$ cat src/rtl/io_uart_tx_if.sv
// ----------------------------------------------------------------------------
// io_uart_tx_if
//
// Purpose:
//    Bundles the CPU-facing write port and the status/serial outputs of the
//    UART transmitter so the block drops into cpu_top as a single connection.
//
// Signals:
//    io_data_in  [7:0]  byte presented by the CPU (cpu_io_output)
//    io_write           single-cycle write strobe, one byte per high cycle
//    tx                 serial line, idles high
//    fifo_full          FIFO holds FIFO_DEPTH bytes
//    busy               FIFO non-empty or a frame in progress
//    overflow           sticky flag, a write was dropped
//
// Modports:
//    master  CPU side (drives data/strobe, observes status)
//    slave   transmitter side
// ----------------------------------------------------------------------------
interface io_uart_tx_if;

   logic [7:0] io_data_in;
   logic       io_write;
   logic       tx;
   logic       fifo_full;
   logic       busy;
   logic       overflow;

   modport master (
      output io_data_in,
      output io_write,
      input  tx,
      input  fifo_full,
      input  busy,
      input  overflow
   );

   modport slave (
      input  io_data_in,
      input  io_write,
      output tx,
      output fifo_full,
      output busy,
      output overflow
   );

endinterface

$ cat src/rtl/io_uart_tx.sv
// ----------------------------------------------------------------------------
// io_uart_tx
//
// Purpose:
//    Serial transmitter on the consuming side of the CPU I/O write port.
//    Every byte strobed in with io_write is queued in a small circular FIFO
//    and shifted out as an 8N1 UART frame, LSB first. Frames are sent
//    back-to-back while the FIFO has data.
//
// Parameters:
//    CLKS_PER_BIT  clock cycles per serial bit (>= 2)
//    FIFO_DEPTH    FIFO entries (power of two, 2..16)
//
// Ports:
//    clk    system clock, all state updates on the rising edge
//    reset  synchronous active-high reset
//    bus    io_uart_tx_if.slave
//              io_data_in/io_write in, tx/fifo_full/busy/overflow out
// ----------------------------------------------------------------------------
module io_uart_tx #(
   parameter int CLKS_PER_BIT = 16,
   parameter int FIFO_DEPTH   = 4
) (
   input  logic         clk,
   input  logic         reset,
   io_uart_tx_if.slave  bus
);

   localparam int PW = $clog2(FIFO_DEPTH);
   localparam int CW = PW + 1;
   localparam int BW = (CLKS_PER_BIT > 1) ? $clog2(CLKS_PER_BIT) : 1;

   typedef enum logic [1:0] {
      IDLE,
      START,
      DATA,
      STOP
   } state_t;

   // Transmit FSM state and datapath registers
   state_t         r_state;
   state_t         w_stateNext;
   logic [BW-1:0]  r_baudCnt;
   logic [BW-1:0]  w_baudNext;
   logic [2:0]     r_bitIdx;
   logic [2:0]     w_bitIdxNext;
   logic [7:0]     r_shift;
   logic [7:0]     w_shiftNext;
   logic           r_tx;
   logic           w_txNext;

   // FIFO storage and bookkeeping
   logic [7:0]     r_mem [FIFO_DEPTH];
   logic [PW-1:0]  r_rdPtr;
   logic [PW-1:0]  r_wrPtr;
   logic [CW-1:0]  r_count;
   logic           r_overflow;

   logic           w_full;
   logic           w_notEmpty;
   logic           w_doWrite;
   logic           w_dropWrite;
   logic           w_doPop;
   logic           w_baudDone;

   // Fullness is judged on the registered count only, so a pop in the same
   // cycle never rescues a write that arrives while the FIFO reads full.
   assign w_full      = (r_count == CW'(FIFO_DEPTH));
   assign w_notEmpty  = (r_count != '0);
   assign w_doWrite   = bus.io_write & ~w_full;
   assign w_dropWrite = bus.io_write &  w_full;
   assign w_baudDone  = (r_baudCnt == BW'(CLKS_PER_BIT - 1));

   // Next-state logic for the transmit FSM. A pop happens only when the FSM
   // is ready for a new byte: directly from IDLE, or at the end of a stop bit
   // so consecutive frames follow each other without an idle cycle.
   always_comb begin
      w_stateNext  = r_state;
      w_baudNext   = r_baudCnt;
      w_bitIdxNext = r_bitIdx;
      w_shiftNext  = r_shift;
      w_doPop      = 1'b0;

      unique case (r_state)
         IDLE: begin
            w_baudNext = '0;
            if (w_notEmpty) begin
               w_doPop      = 1'b1;
               w_shiftNext  = r_mem[r_rdPtr];
               w_stateNext  = START;
            end
         end

         START: begin
            if (w_baudDone) begin
               w_baudNext   = '0;
               w_bitIdxNext = '0;
               w_stateNext  = DATA;
            end else begin
               w_baudNext   = r_baudCnt + BW'(1);
            end
         end

         DATA: begin
            if (w_baudDone) begin
               w_baudNext = '0;
               if (r_bitIdx == 3'd7) begin
                  w_stateNext  = STOP;
               end else begin
                  w_shiftNext  = {1'b0, r_shift[7:1]};
                  w_bitIdxNext = r_bitIdx + 3'd1;
               end
            end else begin
               w_baudNext = r_baudCnt + BW'(1);
            end
         end

         STOP: begin
            if (w_baudDone) begin
               w_baudNext = '0;
               if (w_notEmpty) begin
                  w_doPop     = 1'b1;
                  w_shiftNext = r_mem[r_rdPtr];
                  w_stateNext = START;
               end else begin
                  w_stateNext = IDLE;
               end
            end else begin
               w_baudNext = r_baudCnt + BW'(1);
            end
         end
      endcase
   end

   // The line level is derived from the upcoming state so that the registered
   // tx changes on the same edge as the state, giving the start bit one cycle
   // after the pop with no extra pipeline delay.
   always_comb begin
      w_txNext = 1'b1;
      unique case (w_stateNext)
         START:   w_txNext = 1'b0;
         DATA:    w_txNext = w_shiftNext[0];
         default: w_txNext = 1'b1;
      endcase
   end

   // FSM and shift-path registers. Reset abandons any frame in flight and
   // returns the line to the idle-high level immediately.
   always_ff @(posedge clk) begin
      if (reset) begin
         r_state   <= IDLE;
         r_baudCnt <= '0;
         r_bitIdx  <= '0;
         r_shift   <= '0;
         r_tx      <= 1'b1;
      end else begin
         r_state   <= w_stateNext;
         r_baudCnt <= w_baudNext;
         r_bitIdx  <= w_bitIdxNext;
         r_shift   <= w_shiftNext;
         r_tx      <= w_txNext;
      end
   end

   // FIFO pointers, occupancy and the sticky overflow flag. A simultaneous
   // write and pop moves both pointers but leaves the count unchanged.
   // Pointers wrap naturally because FIFO_DEPTH is a power of two.
   always_ff @(posedge clk) begin
      if (reset) begin
         r_rdPtr    <= '0;
         r_wrPtr    <= '0;
         r_count    <= '0;
         r_overflow <= 1'b0;
      end else begin
         if (w_doWrite) begin
            r_wrPtr <= r_wrPtr + PW'(1);
         end
         if (w_doPop) begin
            r_rdPtr <= r_rdPtr + PW'(1);
         end
         if (w_doWrite && !w_doPop) begin
            r_count <= r_count + CW'(1);
         end else if (!w_doWrite && w_doPop) begin
            r_count <= r_count - CW'(1);
         end
         if (w_dropWrite) begin
            r_overflow <= 1'b1;
         end
      end
   end

   // FIFO storage needs no reset: an entry is only ever read after it has
   // been written, and the count guards every read.
   always_ff @(posedge clk) begin
      if (w_doWrite) begin
         r_mem[r_wrPtr] <= bus.io_data_in;
      end
   end

   assign bus.tx        = r_tx;
   assign bus.fifo_full = w_full;
   assign bus.busy      = (r_state != IDLE) | w_notEmpty;
   assign bus.overflow  = r_overflow;

endmodule
$ cat src/flat_wrapper.sv
// flat-port wrapper written by rule: the top's interface ports become plain ports
module io_uart_tx_flat 
#(
   parameter int CLKS_PER_BIT = 16,
   parameter int FIFO_DEPTH   = 4
)
  (clk, reset, bus_io_data_in, bus_io_write, bus_tx, bus_fifo_full, bus_busy, bus_overflow);
  io_uart_tx_if bus_i ();
  input  logic clk;
  input  logic reset;
  input wire logic [$bits(bus_i.io_data_in)-1:0] bus_io_data_in;
  input wire logic [$bits(bus_i.io_write)-1:0] bus_io_write;
  output wire logic [$bits(bus_i.tx)-1:0] bus_tx;
  output wire logic [$bits(bus_i.fifo_full)-1:0] bus_fifo_full;
  output wire logic [$bits(bus_i.busy)-1:0] bus_busy;
  output wire logic [$bits(bus_i.overflow)-1:0] bus_overflow;
  assign bus_i.io_data_in = bus_io_data_in;
  assign bus_i.io_write = bus_io_write;
  assign bus_tx = bus_i.tx;
  assign bus_fifo_full = bus_i.fifo_full;
  assign bus_busy = bus_i.busy;
  assign bus_overflow = bus_i.overflow;
  io_uart_tx #(.CLKS_PER_BIT(CLKS_PER_BIT), .FIFO_DEPTH(FIFO_DEPTH)) u_core (.clk(clk), .reset(reset), .bus(bus_i));
endmodule
$ cat config.mk
export PLATFORM = asap7
export DESIGN_NAME = io_uart_tx_flat
export DESIGN_NICKNAME = d
export VERILOG_FILES = /design/src/rtl/io_uart_tx_if.sv /design/src/rtl/io_uart_tx.sv /design/src/flat_wrapper.sv
export SDC_FILE = /design/constraint.sdc
export NUM_CORES = 1
export LEC_CHECK = 0
export CELL_PAD_IN_SITES_DETAIL_PLACEMENT = 0
export CELL_PAD_IN_SITES_GLOBAL_PLACEMENT = 2
export CORE_UTILIZATION = 42
export CORNER = BC
export CTS_CLUSTER_DIAMETER = 40
export CTS_CLUSTER_SIZE = 10
export DETAILED_ROUTE_END_ITERATION = 16
export DONT_BUFFER_PORTS = 1
export GPL_ROUTABILITY_DRIVEN = 0
export MAX_ROUTING_LAYER = M5
export PLACE_DENSITY_LB_ADDON = 0.08
export SYNTH_ARGS = -nofsm -noshare
export SYNTH_HDL_FRONTEND = slang
export SYNTH_SLANG_ARGS = --single-unit
$ cat constraint.sdc
# times in ps, capacitances in fF
create_clock -name clk -period 260 [get_ports clk]
set_input_delay 52 -clock clk [delete_from_list [all_inputs] [get_ports clk]]
set_output_delay 52 -clock clk [all_outputs]
set_load 1 [all_outputs]
==> summary.md, run 1 <==
| Metric | Value |
|---|---|
| Cell taking the most area after synthesis | `DFFHQNx1` |
| CP arrival | `195 ps` |
| Mapped Cells | `333` |
| Hold Fails Final Rpt | `0` |
| Number of max-cap violations | `0` |
| Worst EP required | `208 ps` |
| PD cells | `just over 30000 nW/um^2` |
| Seq cells post-synth | `60` |
| Via count | `2710` |
| Post-route ant nets | `0` |
| CTS sink count | `60` |
| Period utilization | `94.8%` |
| Sequential share of the synthesized area | `between 40% and 50%` |
| Largest net degree at the start of global routing | `23` |
| Sequential Power Share | `43.8%` |
| Switch Pwr | `0.467 mW` |
| Leading register cell type out of synthesis | `DFFHQNx1` |
| Hpwl dp | `523 um` |
| Clock tree root driver cell | `BUFx2` |
| Fmax | `just over 4 GHz` |
| Post-synth ARST share | `0%` |
| R2R cell count | `6` |
| Worst VDD drop | `6.38 mV` |
| WHS Path Cells | `1` |
| Crit. End Element | `output port` |
| Fin area | `45.5 um^2` |
| Tightest Hold Check Type | `input pin to register` |
| Worst hold margin | `6.30 ps` |
| Most frequent cells in the layout | `60 x DFFHQNx1, 50 x AO21x1, 36 x NOR2x1` |
| Layout net count | `342` |
| Total CTS buffers | `9` |
| Post-Layout Cell Count | `just over 400` |
| Setup bufs post-CTS | `0` |
| WL final | `741 um` |
| Initial DRT Pass Iterations | `2` |
| Largest cells by area after synthesis | `DFFHQNx1 41%, AO21x1 10%, NOR2x1 7.3%` |
| Combinational fraction of design power | `38.2%` |
| I/O Pins | `15` |
| Per-cell routed wire length | `1.81 um` |
| RSZ-0062 raised after global routing | `no` |
| Yosys top cell area share | `around two fifths` |
| Core area | `100 um^2` |
| Tmin final | `247 ps` |
| DRC viols | `0` |
| Most common cell after layout, fill and taps aside | `DFFHQNx1` |
| Total track usage | `roughly 8.4%` |
| Register area | `17.5 um^2` |
| Post-layout util | `45.4%` |
| Die ar. | `approximately 150 um^2` |
| Htree depth | `3` |
| Sw Ratio | `33.7%` |
| WS Path Type | `register to output port` |
| Slew Viols, Final | `0` |
| Skew-Pair Late Insertion Delay | `~45 ps` |
| Initial Utilization | `42.8%` |
| Setup TNS | `0 ps` |
| CP Max Fanout | `11` |
| Final setup viols | `0` |
| Setup Skew | `3.47 ps` |
| Syn_area_per_cell | `0.129 um^2` |
| Status | `finished clean` |
| Number of global-route vias before repair | `2412` |
| Starting DRT DRC Count | `66` |
| Synth cell types | `33` |
| Worst setup SP type | `register` |
| Total placed instance area | `roughly 44 um^2` |
| Die H | `12.1 um` |
| Area delta synth->final | `6.12%` |
| Slew @ Worst Pin | `between 100 and 150 ps` |
| Post-Syn Nets | `344` |
| Port bufs | `0` |
| Die X-Extent | `12.1 um` |
| Clock Path Buffers | `2` |
| Ant diodes | `0` |
| Mapped cell area | `42.9 um^2` |
| Clock network fraction of design power | `18.0%` |
| Warnings from Yosys | `1` |
| Vias per cell | `6.63` |
| Multi-input gate area | `21.9 um^2` |
| First-pass GRT wire length | `between 1 and 1.5 mm` |
| Pleak | `26.2 nW` |
| Row count | `37` |
| Rel. slew slack | `65.8%` |
| Clock transition at path regs | `22 ps` |
| Share of cells above drive strength 1 | `21.2%` |
| Grt ovf | `0` |
| Placed cell count | `393` |
| Int Power | `0.918 mW` |
| CTS tree | `built` |
| Fillers | `531` |
==> through the flow <==
stage | setup slack [ps] | power (mW)
after global placement | 52.1 | 1.15
final | 13.4 | 1.39
after global routing | 3.74 | 1.44
after detailed placement | 49.3 | 1.15
after floorplan | 53.5 | 1.11
after CTS | 10.8 | 1.39
==> synthesized netlist by cell type, types with 6 or more instances <==
library cell / count
NAND2x1: 25
BUFx2: 14
AOI211x1: 6
NOR2x1: 36
AND2x2: 8
AO21x1: 50
AND3x1: 13
INVx1: 32
DFFHQNx1: 60
BUFx3: 8
AND4x1: 10
OA211x2: 19
OR3x1: 8
==> final timing paths <==
check                             to  slack [ps]          startpoint
setup / recovery            bus_busy          13   u_core.r_count[0]
hold / removal    u_core.r_mem[2][5]           6   bus_io_data_in[5]
setup reg to reg  u_core.r_mem[1][2]          51   u_core.r_count[0]
hold reg to reg   u_core.r_bitIdx[2]          40  u_core.r_bitIdx[2]
==> state kept, by name (all words and copies together) (netlist names), named ones only <==
name                 cells
u_core.r_bitIdx          3
u_core.r_state           2
u_core.bus.tx            1
u_core.bus.overflow      1
u_core.r_wrPtr           2
u_core.r_rdPtr           2
u_core.r_mem            32
u_core.r_baudCnt         4
u_core.r_shift           8
u_core.r_count           3
==> worst max-delay path, cell delays in order, from the launching register on <==
cell	delay, ps
DFFHQNx1	62
AND3x1	45
BUFx3	30
NAND2x1	10
==> cells by family after synthesis <==
group,count (synthesis),synth area share [%]
AND/OR/NAND/NOR,111,23.6
AO/OA/AOI/OAI,98,24.8
flip-flops,60,40.8
buffers and inverters,57,8.22
XOR/XNOR,7,2.62
==> power by group through the flow <==
stage	Combinational [mW]	Sequential, mW	Clock, mW
after floorplan	0.505	0.602	0
after global placement	0.530	0.623	0
after detailed placement	0.531	0.622	0
after CTS	0.533	0.608	0.253
after global routing	0.559	0.614	0.265
final	0.529	0.607	0.249
==> final cells by class <==
| class | instances | share of cell area, % |
|---|---|---|
| Multi-Input combinational cell | 216 | 48.1 |
| Timing Repair Buffer | 12 | 2.40 |
| Clock buffer | 15 | 3.30 |
| Tap cell | 74 | 4.74 |
| Sequential cell | 60 | 38.4 |
| Inverter | 32 | 3.07 |
==> timing repair <==
item                                   CTS  global route
endpoints found under the hold margin    3             0
hold buffers                             1             0
setup endpoints to repair                0             0
gates resized for setup                  0             0
==> routing by layer <==
metal / GRT usage [%] / wire (um)
M7: - / 0
M6: - / 0
M5: 2.18 / 18
M4: 2.24 / 37
M3: 12.2 / 349
M2: 15.1 / 335
No activity file was read; power rests on OpenSTA's default activity.
==> run 2, diff against run 1 <==
--- a/config.mk
+++ b/config.mk
@@ -16,6 +16,7 @@
 export GPL_ROUTABILITY_DRIVEN = 0
 export MAX_ROUTING_LAYER = M5
 export PLACE_DENSITY_LB_ADDON = 0.08
+export SETUP_SLACK_MARGIN = 20.0
 export SYNTH_ARGS = -nofsm -noshare
 export SYNTH_HDL_FRONTEND = slang
 export SYNTH_SLANG_ARGS = --single-unit
==> summary.md, run 2 (synthesis gave the netlist of run 1 again) <==
| Metric | Value |
|---|---|
| Layout net count | `342 (unchanged)` |
| Worst R2R Setup Slack | `53 ps (+3 ps)` |
| Total CTS buffers | `9 (unchanged)` |
| Tightest Hold Check Type | `input pin to register` |
| Crit. End Element | `output port` |
| Clock transition at path regs | `22 ps (about the same)` |
| Setup bufs post-CTS | `0 (unchanged)` |
| CTS sink count | `60 (unchanged)` |
| PD cells | `30400 nW/um^2 (about the same)` |
| M3 wire length | `349 um (unchanged)` |
| Most common cell after layout, fill and taps aside | `DFFHQNx1` |
| Row count | `37 (unchanged)` |
| Total power draw | `1.39 mW (about the same)` |
| Htree depth | `3 (unchanged)` |
| Initial DRT Pass Iterations | `2 (unchanged)` |
| I/O Pins | `15 (unchanged)` |
| Crit-path cells | `AND3x2, BUFx3, NAND2x1` |
| Skew-Pair Late Insertion Delay | `45 ps (about the same)` |
| WS Path Type | `register to output port` |
| Number of cells on the critical path | `3 (unchanged)` |
| Die X-Extent | `12.1 um (unchanged)` |
| Worst VDD drop | `6.41 mV (+0.44%)` |
| RR Startpoint | `u_core.r_baudCnt[0]` |
| Area delta synth->final | `6.22% (about the same)` |
| WP buf/inv | `1 (unchanged)` |
| Clock Path Buffers | `2 (unchanged)` |
| DRC viols | `0 (unchanged)` |
| Fillers | `528 (-0.56%)` |
| WL M4 | `37 um (unchanged)` |
| CP arrival | `179 ps (-15 ps)` |
| Share of cells above drive strength 1 | `22.1% (+0.90 points)` |
| Post-route ant nets | `0 (unchanged)` |
| Port bufs | `0 (unchanged)` |
| Largest net degree at the start of global routing | `23 (unchanged)` |
| Die H | `12.1 um (unchanged)` |
| Initial Utilization | `42.8% (unchanged)` |
| Total placed instance area | `44.0 um^2 (unchanged)` |
| Reg with most FFs | `u_core.r_mem` |
| CP top delay family | `flip-flops` |
| Total track usage | `8.41% (unchanged)` |
| R2R cell count | `5 (-1)` |
| Core area | `100 um^2 (unchanged)` |
| Vias per cell | `6.62 (-0.11%)` |
| Slew Viols, Final | `0 (unchanged)` |
| CP Max Fanout | `11 (unchanged)` |
| Crit path capture | `bus_busy` |
| Rel. slew slack | `65.7% (about the same)` |
| Grt ovf | `0 (unchanged)` |
| Fin area | `45.6 um^2 (about the same)` |
| WL M2 | `335 um (unchanged)` |
| Post-layout util | `45.4% (about the same)` |
| Number of flip-flops in the largest register | `32 (unchanged)` |
| Tmin final | `231 ps (-15.3 ps)` |
| Setup TNS | `0 ps (unchanged)` |
| Biggest regs | `u_core.r_mem (32), u_core.r_shift (8), u_core.r_baudCnt (4)` |
| Hpwl dp | `523 um (unchanged)` |
| Starting DRT DRC Count | `63 (-4.5%)` |
| Crit path from | `u_core.r_count[1]` |
| Slew @ Worst Pin | `110 ps (+0.122 ps)` |
| Crit-path slowest cell | `DFFHQNx1` |
| RSZ-0062 raised after global routing | `no` |
| Die ar. | `147 um^2 (unchanged)` |
| Most frequent cells in the layout | `58 x DFFHQNx1, 50 x AO21x1, 36 x NOR2x1` |
| Worst setup SP type | `register` |
| First-pass GRT wire length | `1.19 mm (unchanged)` |
| Status | `finished clean` |
| Period utilization | `89.0% (-5.9 points)` |
| Post-placement setup slack | `49.3 ps (unchanged)` |
| Number of max-cap violations | `0 (unchanged)` |
| Setup Skew | `3.47 ps (unchanged)` |
| Ant diodes | `0 (unchanged)` |
| WL final | `740 um (-0.13%)` |
| Worst EP required | `208 ps (about the same)` |
| Fmax | `4.32 GHz (+6.6%)` |
| Per-cell routed wire length | `1.81 um (-0.13%)` |
| Final setup viols | `0 (unchanged)` |
| Hold Fails Final Rpt | `0 (unchanged)` |
| Crit path largest cell delay | `58 ps (-4 ps)` |
| Final worst slack | `28.7 ps (+15.3 ps)` |
| Number of global-route vias before repair | `2412 (unchanged)` |
| Clock tree root driver cell | `BUFx2` |
| Pleak | `26.4 nW (+0.47%)` |
| Via count | `2707 (-0.11%)` |
| CTS tree | `built` |
[run 2: how the worst min path moves through the flow]
stage | from | depth (start not counted) | to | slack [ps]
global route | bus_io_data_in[3] | 1 | u_core.r_mem[2][3] | 2
floorplan | u_core.r_bitIdx[2] | 1 | u_core.r_bitIdx[2] | 38
detailed placement | u_core.r_bitIdx[2] | 1 | u_core.r_bitIdx[2] | 41
global placement | u_core.r_bitIdx[2] | 1 | u_core.r_bitIdx[2] | 40
CTS | bus_io_data_in[3] | 1 | u_core.r_mem[2][3] | 4
finish | bus_io_data_in[5] | 1 | u_core.r_mem[2][5] | 6
[run 2: report_power, final]
group / internal, mW / switching, mW
combinational: 0.272 / 0.258
sequential: 0.522 / 0.0851
clock: 0.125 / 0.124
total: 0.920 / 0.467
[run 2: per-stage QoR]
step	cells	hold slack, ps
2_1_floorplan	333	38.0
3_5_place_dp	393	40.7
5_1_grt	409	1.65
6_report	409	6.30
4_1_cts	409	4.31
3_3_place_gp	393	40.3
[run 2: layer usage]
layer | share of wire (%) | GRT usage (%)
M5 | 2.4 | 2.18
M6 | 0 | -
M7 | 0 | -
M2 | 45 | 15.1
M4 | 5.0 | 2.24
M3 | 47 | 12.2
[run 2: area by class of cell]
cell class / count / area [um^2] / share of cell area (%)
clock buffer: 15 / 1.50 / 3.29
inverter: 32 / 1.40 / 3.07
multi-input combinational: 216 / 21.9 / 48.0
sequential: 60 / 17.5 / 38.5
tap: 74 / 2.16 / 4.73
timing repair buffer: 12 / 1.09 / 2.40
[run 2: timing repair]
item,in CTS,in global routing
hold buffers,1,0
resized for setup,2,1
hold endpoints to repair,3,0
setup endpoints to repair,1,1
==> run 3, diff against run 2 <==
--- a/config.mk
+++ b/config.mk
@@ -5,6 +5,8 @@
 export SDC_FILE = /design/constraint.sdc
 export NUM_CORES = 1
 export LEC_CHECK = 0
+export ABC_AREA = 1
+export CAP_MARGIN = 15
 export CELL_PAD_IN_SITES_DETAIL_PLACEMENT = 0
 export CELL_PAD_IN_SITES_GLOBAL_PLACEMENT = 2
 export CORE_UTILIZATION = 42
==> summary.md, run 3 <==
| Metric | Value |
|---|---|
| Seq cells post-synth | `60 (unchanged)` |
| WL final | `746 um (+0.81%)` |
| Crit-path cells | `NOR2x2, NAND3x2, AOI21x1, NAND3x1, NAND2x1, AND2x4, NOR2x2` |
| Worst VDD drop | `6.61 mV (+3.1%)` |
| PD cells | `31200 nW/um^2 (+2.7%)` |
| M3 wire length | `338 um (-3.2%)` |
| Crit path from | `u_core.r_baudCnt[0]` |
| RR Startpoint | `u_core.r_baudCnt[0]` |
| Period utilization | `81.2% (-7.8 points)` |
| Row count | `37 (unchanged)` |
| Tightest Hold Check Type | `input pin to register` |
| Die H | `12.3 um (+1.3%)` |
| CP Max Fanout | `10 (-1)` |
| Grt ovf | `0 (unchanged)` |
| Ant diodes | `0 (unchanged)` |
| Clock transition at path regs | `21 ps (about the same)` |
| First-pass GRT wire length | `1.25 mm (+4.7%)` |
| Syn_area_per_cell | `0.126 um^2 (-1.9%)` |
| Status | `finished clean` |
| Hold_sp | `bus_io_data_in[0]` |
| Placed cell count | `413 (+5.1%)` |
| Pleak | `26.6 nW (+0.70%)` |
| CP arrival | `248 ps (+69 ps)` |
| Starting DRT DRC Count | `37 (-41%)` |
| Post-Layout Cell Count | `429 (+4.9%)` |
| WL M2 | `354 um (+5.7%)` |
| Area delta synth->final | `5.53%` |
| DRC viols | `0 (unchanged)` |
| Mapped Cells | `350 (+5.1%)` |
| Total CTS buffers | `9 (unchanged)` |
| WHS Path Cells | `1 (unchanged)` |
| WS Path Type | `register to register` |
| Port bufs | `0 (unchanged)` |
| Setup TNS | `0 ps (unchanged)` |
| Warnings from Yosys | `1 (unchanged)` |
| Worst EP required | `297 ps (+89 ps)` |
| Final setup viols | `0 (unchanged)` |
| Synth cell count leaders | `60 x DFFHQNx1, 57 x AO21x1, 39 x NOR2x1, 37 x INVx1, 37 x NAND2x1` |
| Die ar. | `150 um^2 (+2.6%)` |
| Worst setup SP type | `register` |
| Clock tree root driver cell | `BUFx2` |
| Fmax | `4.74 GHz (+9.6%)` |
| Vias per cell | `6.18 (-6.6%)` |
| Synth cell types | `23 (-30%)` |
| Number of max-cap violations | `0 (unchanged)` |
| Post-synth ARST share | `0% (unchanged)` |
| Most common cell after layout, fill and taps aside | `DFFHQNx1` |
| Tmin final | `211 ps (-20.2 ps)` |
| Slew @ Worst Pin | `95.4 ps (-14.3 ps)` |
| Per-cell routed wire length | `1.74 um (-3.9%)` |
| Mapped cell area | `44.3 um^2 (+3.2%)` |
| CTS sink count | `60 (unchanged)` |
| Number of flip-flops in the largest register | `32 (unchanged)` |
| Crit path largest cell delay | `55 ps (-3 ps)` |
| Post-route ant nets | `0 (unchanged)` |
| Layout net count | `362 (+5.8%)` |
| Fin area | `46.7 um^2 (+2.5%)` |
| CTS tree | `built` |
| Hpwl dp | `523 um (about the same)` |
| Biggest regs | `u_core.r_mem (32), u_core.r_shift (8), u_core.r_baudCnt (4)` |
| Clock Path Buffers | `2 (unchanged)` |
| Setup Skew | `3.20 ps (-0.266 ps)` |
| Rel. slew slack | `70.2% (+4.5 points)` |
| Top-count cell post-synth | `DFFHQNx1` |
| Worst R2R Setup Slack | `49 ps (-4 ps)` |
| Total placed instance area | `45.3 um^2 (+3.2%)` |
| Share of cells above drive strength 1 | `18.0% (-4.1 points)` |
| I/O Pins | `15 (unchanged)` |
| Total track usage | `8.68% (+0.27 points)` |
| Via count | `2653 (-2.0%)` |
| Cell mode on critical path | `NOR2x2` |
| Htree depth | `3 (unchanged)` |
| Die X-Extent | `12.3 um (+1.3%)` |
| Crit-path slowest cell | `DFFHQNx1` |
| Yosys top cell area share | `39.5% (-1.2 points)` |
| Hold Fails Final Rpt | `0 (unchanged)` |
| Initial Utilization | `43.4% (+0.65 points)` |
| Largest net degree at the start of global routing | `18 (-22%)` |
| Initial DRT Pass Iterations | `3 (+1)` |
| Crit. End Element | `register` |
| Largest cells by area after synthesis | `DFFHQNx1 40%, AO21x1 11%, NOR2x1 7.7%` |
| RSZ-0062 raised after global routing | `no` |
| RR Endpoint | `u_core.r_count[0]` |
| Most frequent cells in the layout | `60 x DFFHQNx1, 57 x AO21x1, 39 x NOR2x1` |
| Min-Delay Endpoint | `u_core.r_mem[2][0]` |
| Slew Viols, Final | `0 (unchanged)` |
| Sequential share of the synthesized area | `39.5% (-1.2 points)` |
| WL M4 | `34 um (-8.1%)` |
| Leading register cell type out of synthesis | `DFFHQNx1` |
| Core area | `102 um^2 (+1.6%)` |
| Cts repair resizes | `0 (-2)` |
| R2R cell count | `7 (+2)` |
| Reg with most FFs | `u_core.r_mem` |
| Skew-Pair Late Insertion Delay | `46 ps (about the same)` |
| Number of global-route vias before repair | `2597 (+7.7%)` |
| Post-Syn Nets | `361 (+4.9%)` |
| Cell taking the most area after synthesis | `DFFHQNx1` |
run 3: worst max-delay path by stage:
stage,endpoint,cells past startpoint
after global placement,u_core.r_count[0],7
final,u_core.r_count[0],7
after floorplan,u_core.r_count[0],7
after global routing,bus_busy,3
after CTS,bus_busy,3
after detailed placement,u_core.r_count[0],7
run 3: per-layer routing:
layer	vias up	track usage [%]	part of all wire (%)
M1	1143	-	-
M2	1431	15.6	47
M3	59	12.2	45
M4	20	3.35	4.6
M5	0	1.62	2.4
M6	0	-	0
M7	-	-	0
run 3: worst max-delay path, delay by kind of cell (launching register included):
kind	cells	cell delay, ps
AO/OA/AOI/OAI	1	32
flip-flops	1	55
AND/OR/NAND/NOR	6	111
run 3: logic make-up (layout without fill, tap and decap cells):
| group | Yosys count | in the layout | synth area share [%] |
|---|---|---|---|
| AND/OR/NAND/NOR | 121 | 121 | 27.5 |
| AO/OA/AOI/OAI | 115 | 115 | 25.9 |
| flip-flops | 60 | 60 | 39.5 |
| buffers and inverters | 54 | 59 | 7.15 |
run 3: what timing repair did:
action / 4_1_cts / 5_1_grt
endpoints found under the hold margin: 8 / 0
hold buffers: 1 / 0
setup buffers: 0 / 0
run 3: through the flow:
step / worst slack, ps / total power [mW] / hold slack (ps) / util, %
final: 48.9 / 1.46 / 5.65 / 45.8
after global routing: 38.6 / 1.52 / 1.41 / 45.8
after CTS: 45.6 / 1.47 / 3.22 / 45.8
after detailed placement: 47.7 / 1.26 / 44.4 / 44.5
after global placement: 51.2 / 1.26 / 44.5 / 44.5
after floorplan: 62.6 / 1.20 / 43.3 / -
run 3: layout make-up:
cell class / instances / area [um^2]
Clock inverter: 1 / 0.0729
Sequential cell: 60 / 17.5
Tap cell: 74 / 2.16
Multi-Input combinational cell: 236 / 23.6
Clock buffer: 14 / 1.22
Fill cell: 576 / 55.2
Timing Repair Buffer: 5 / 0.423
Inverter: 39 / 1.74
run 3: power breakdown:
group	total (mW)	switching (mW)	internal [mW]
registers	0.587	0.0680	0.519
clock network	0.221	0.124	0.0972
logic	0.650	0.370	0.280
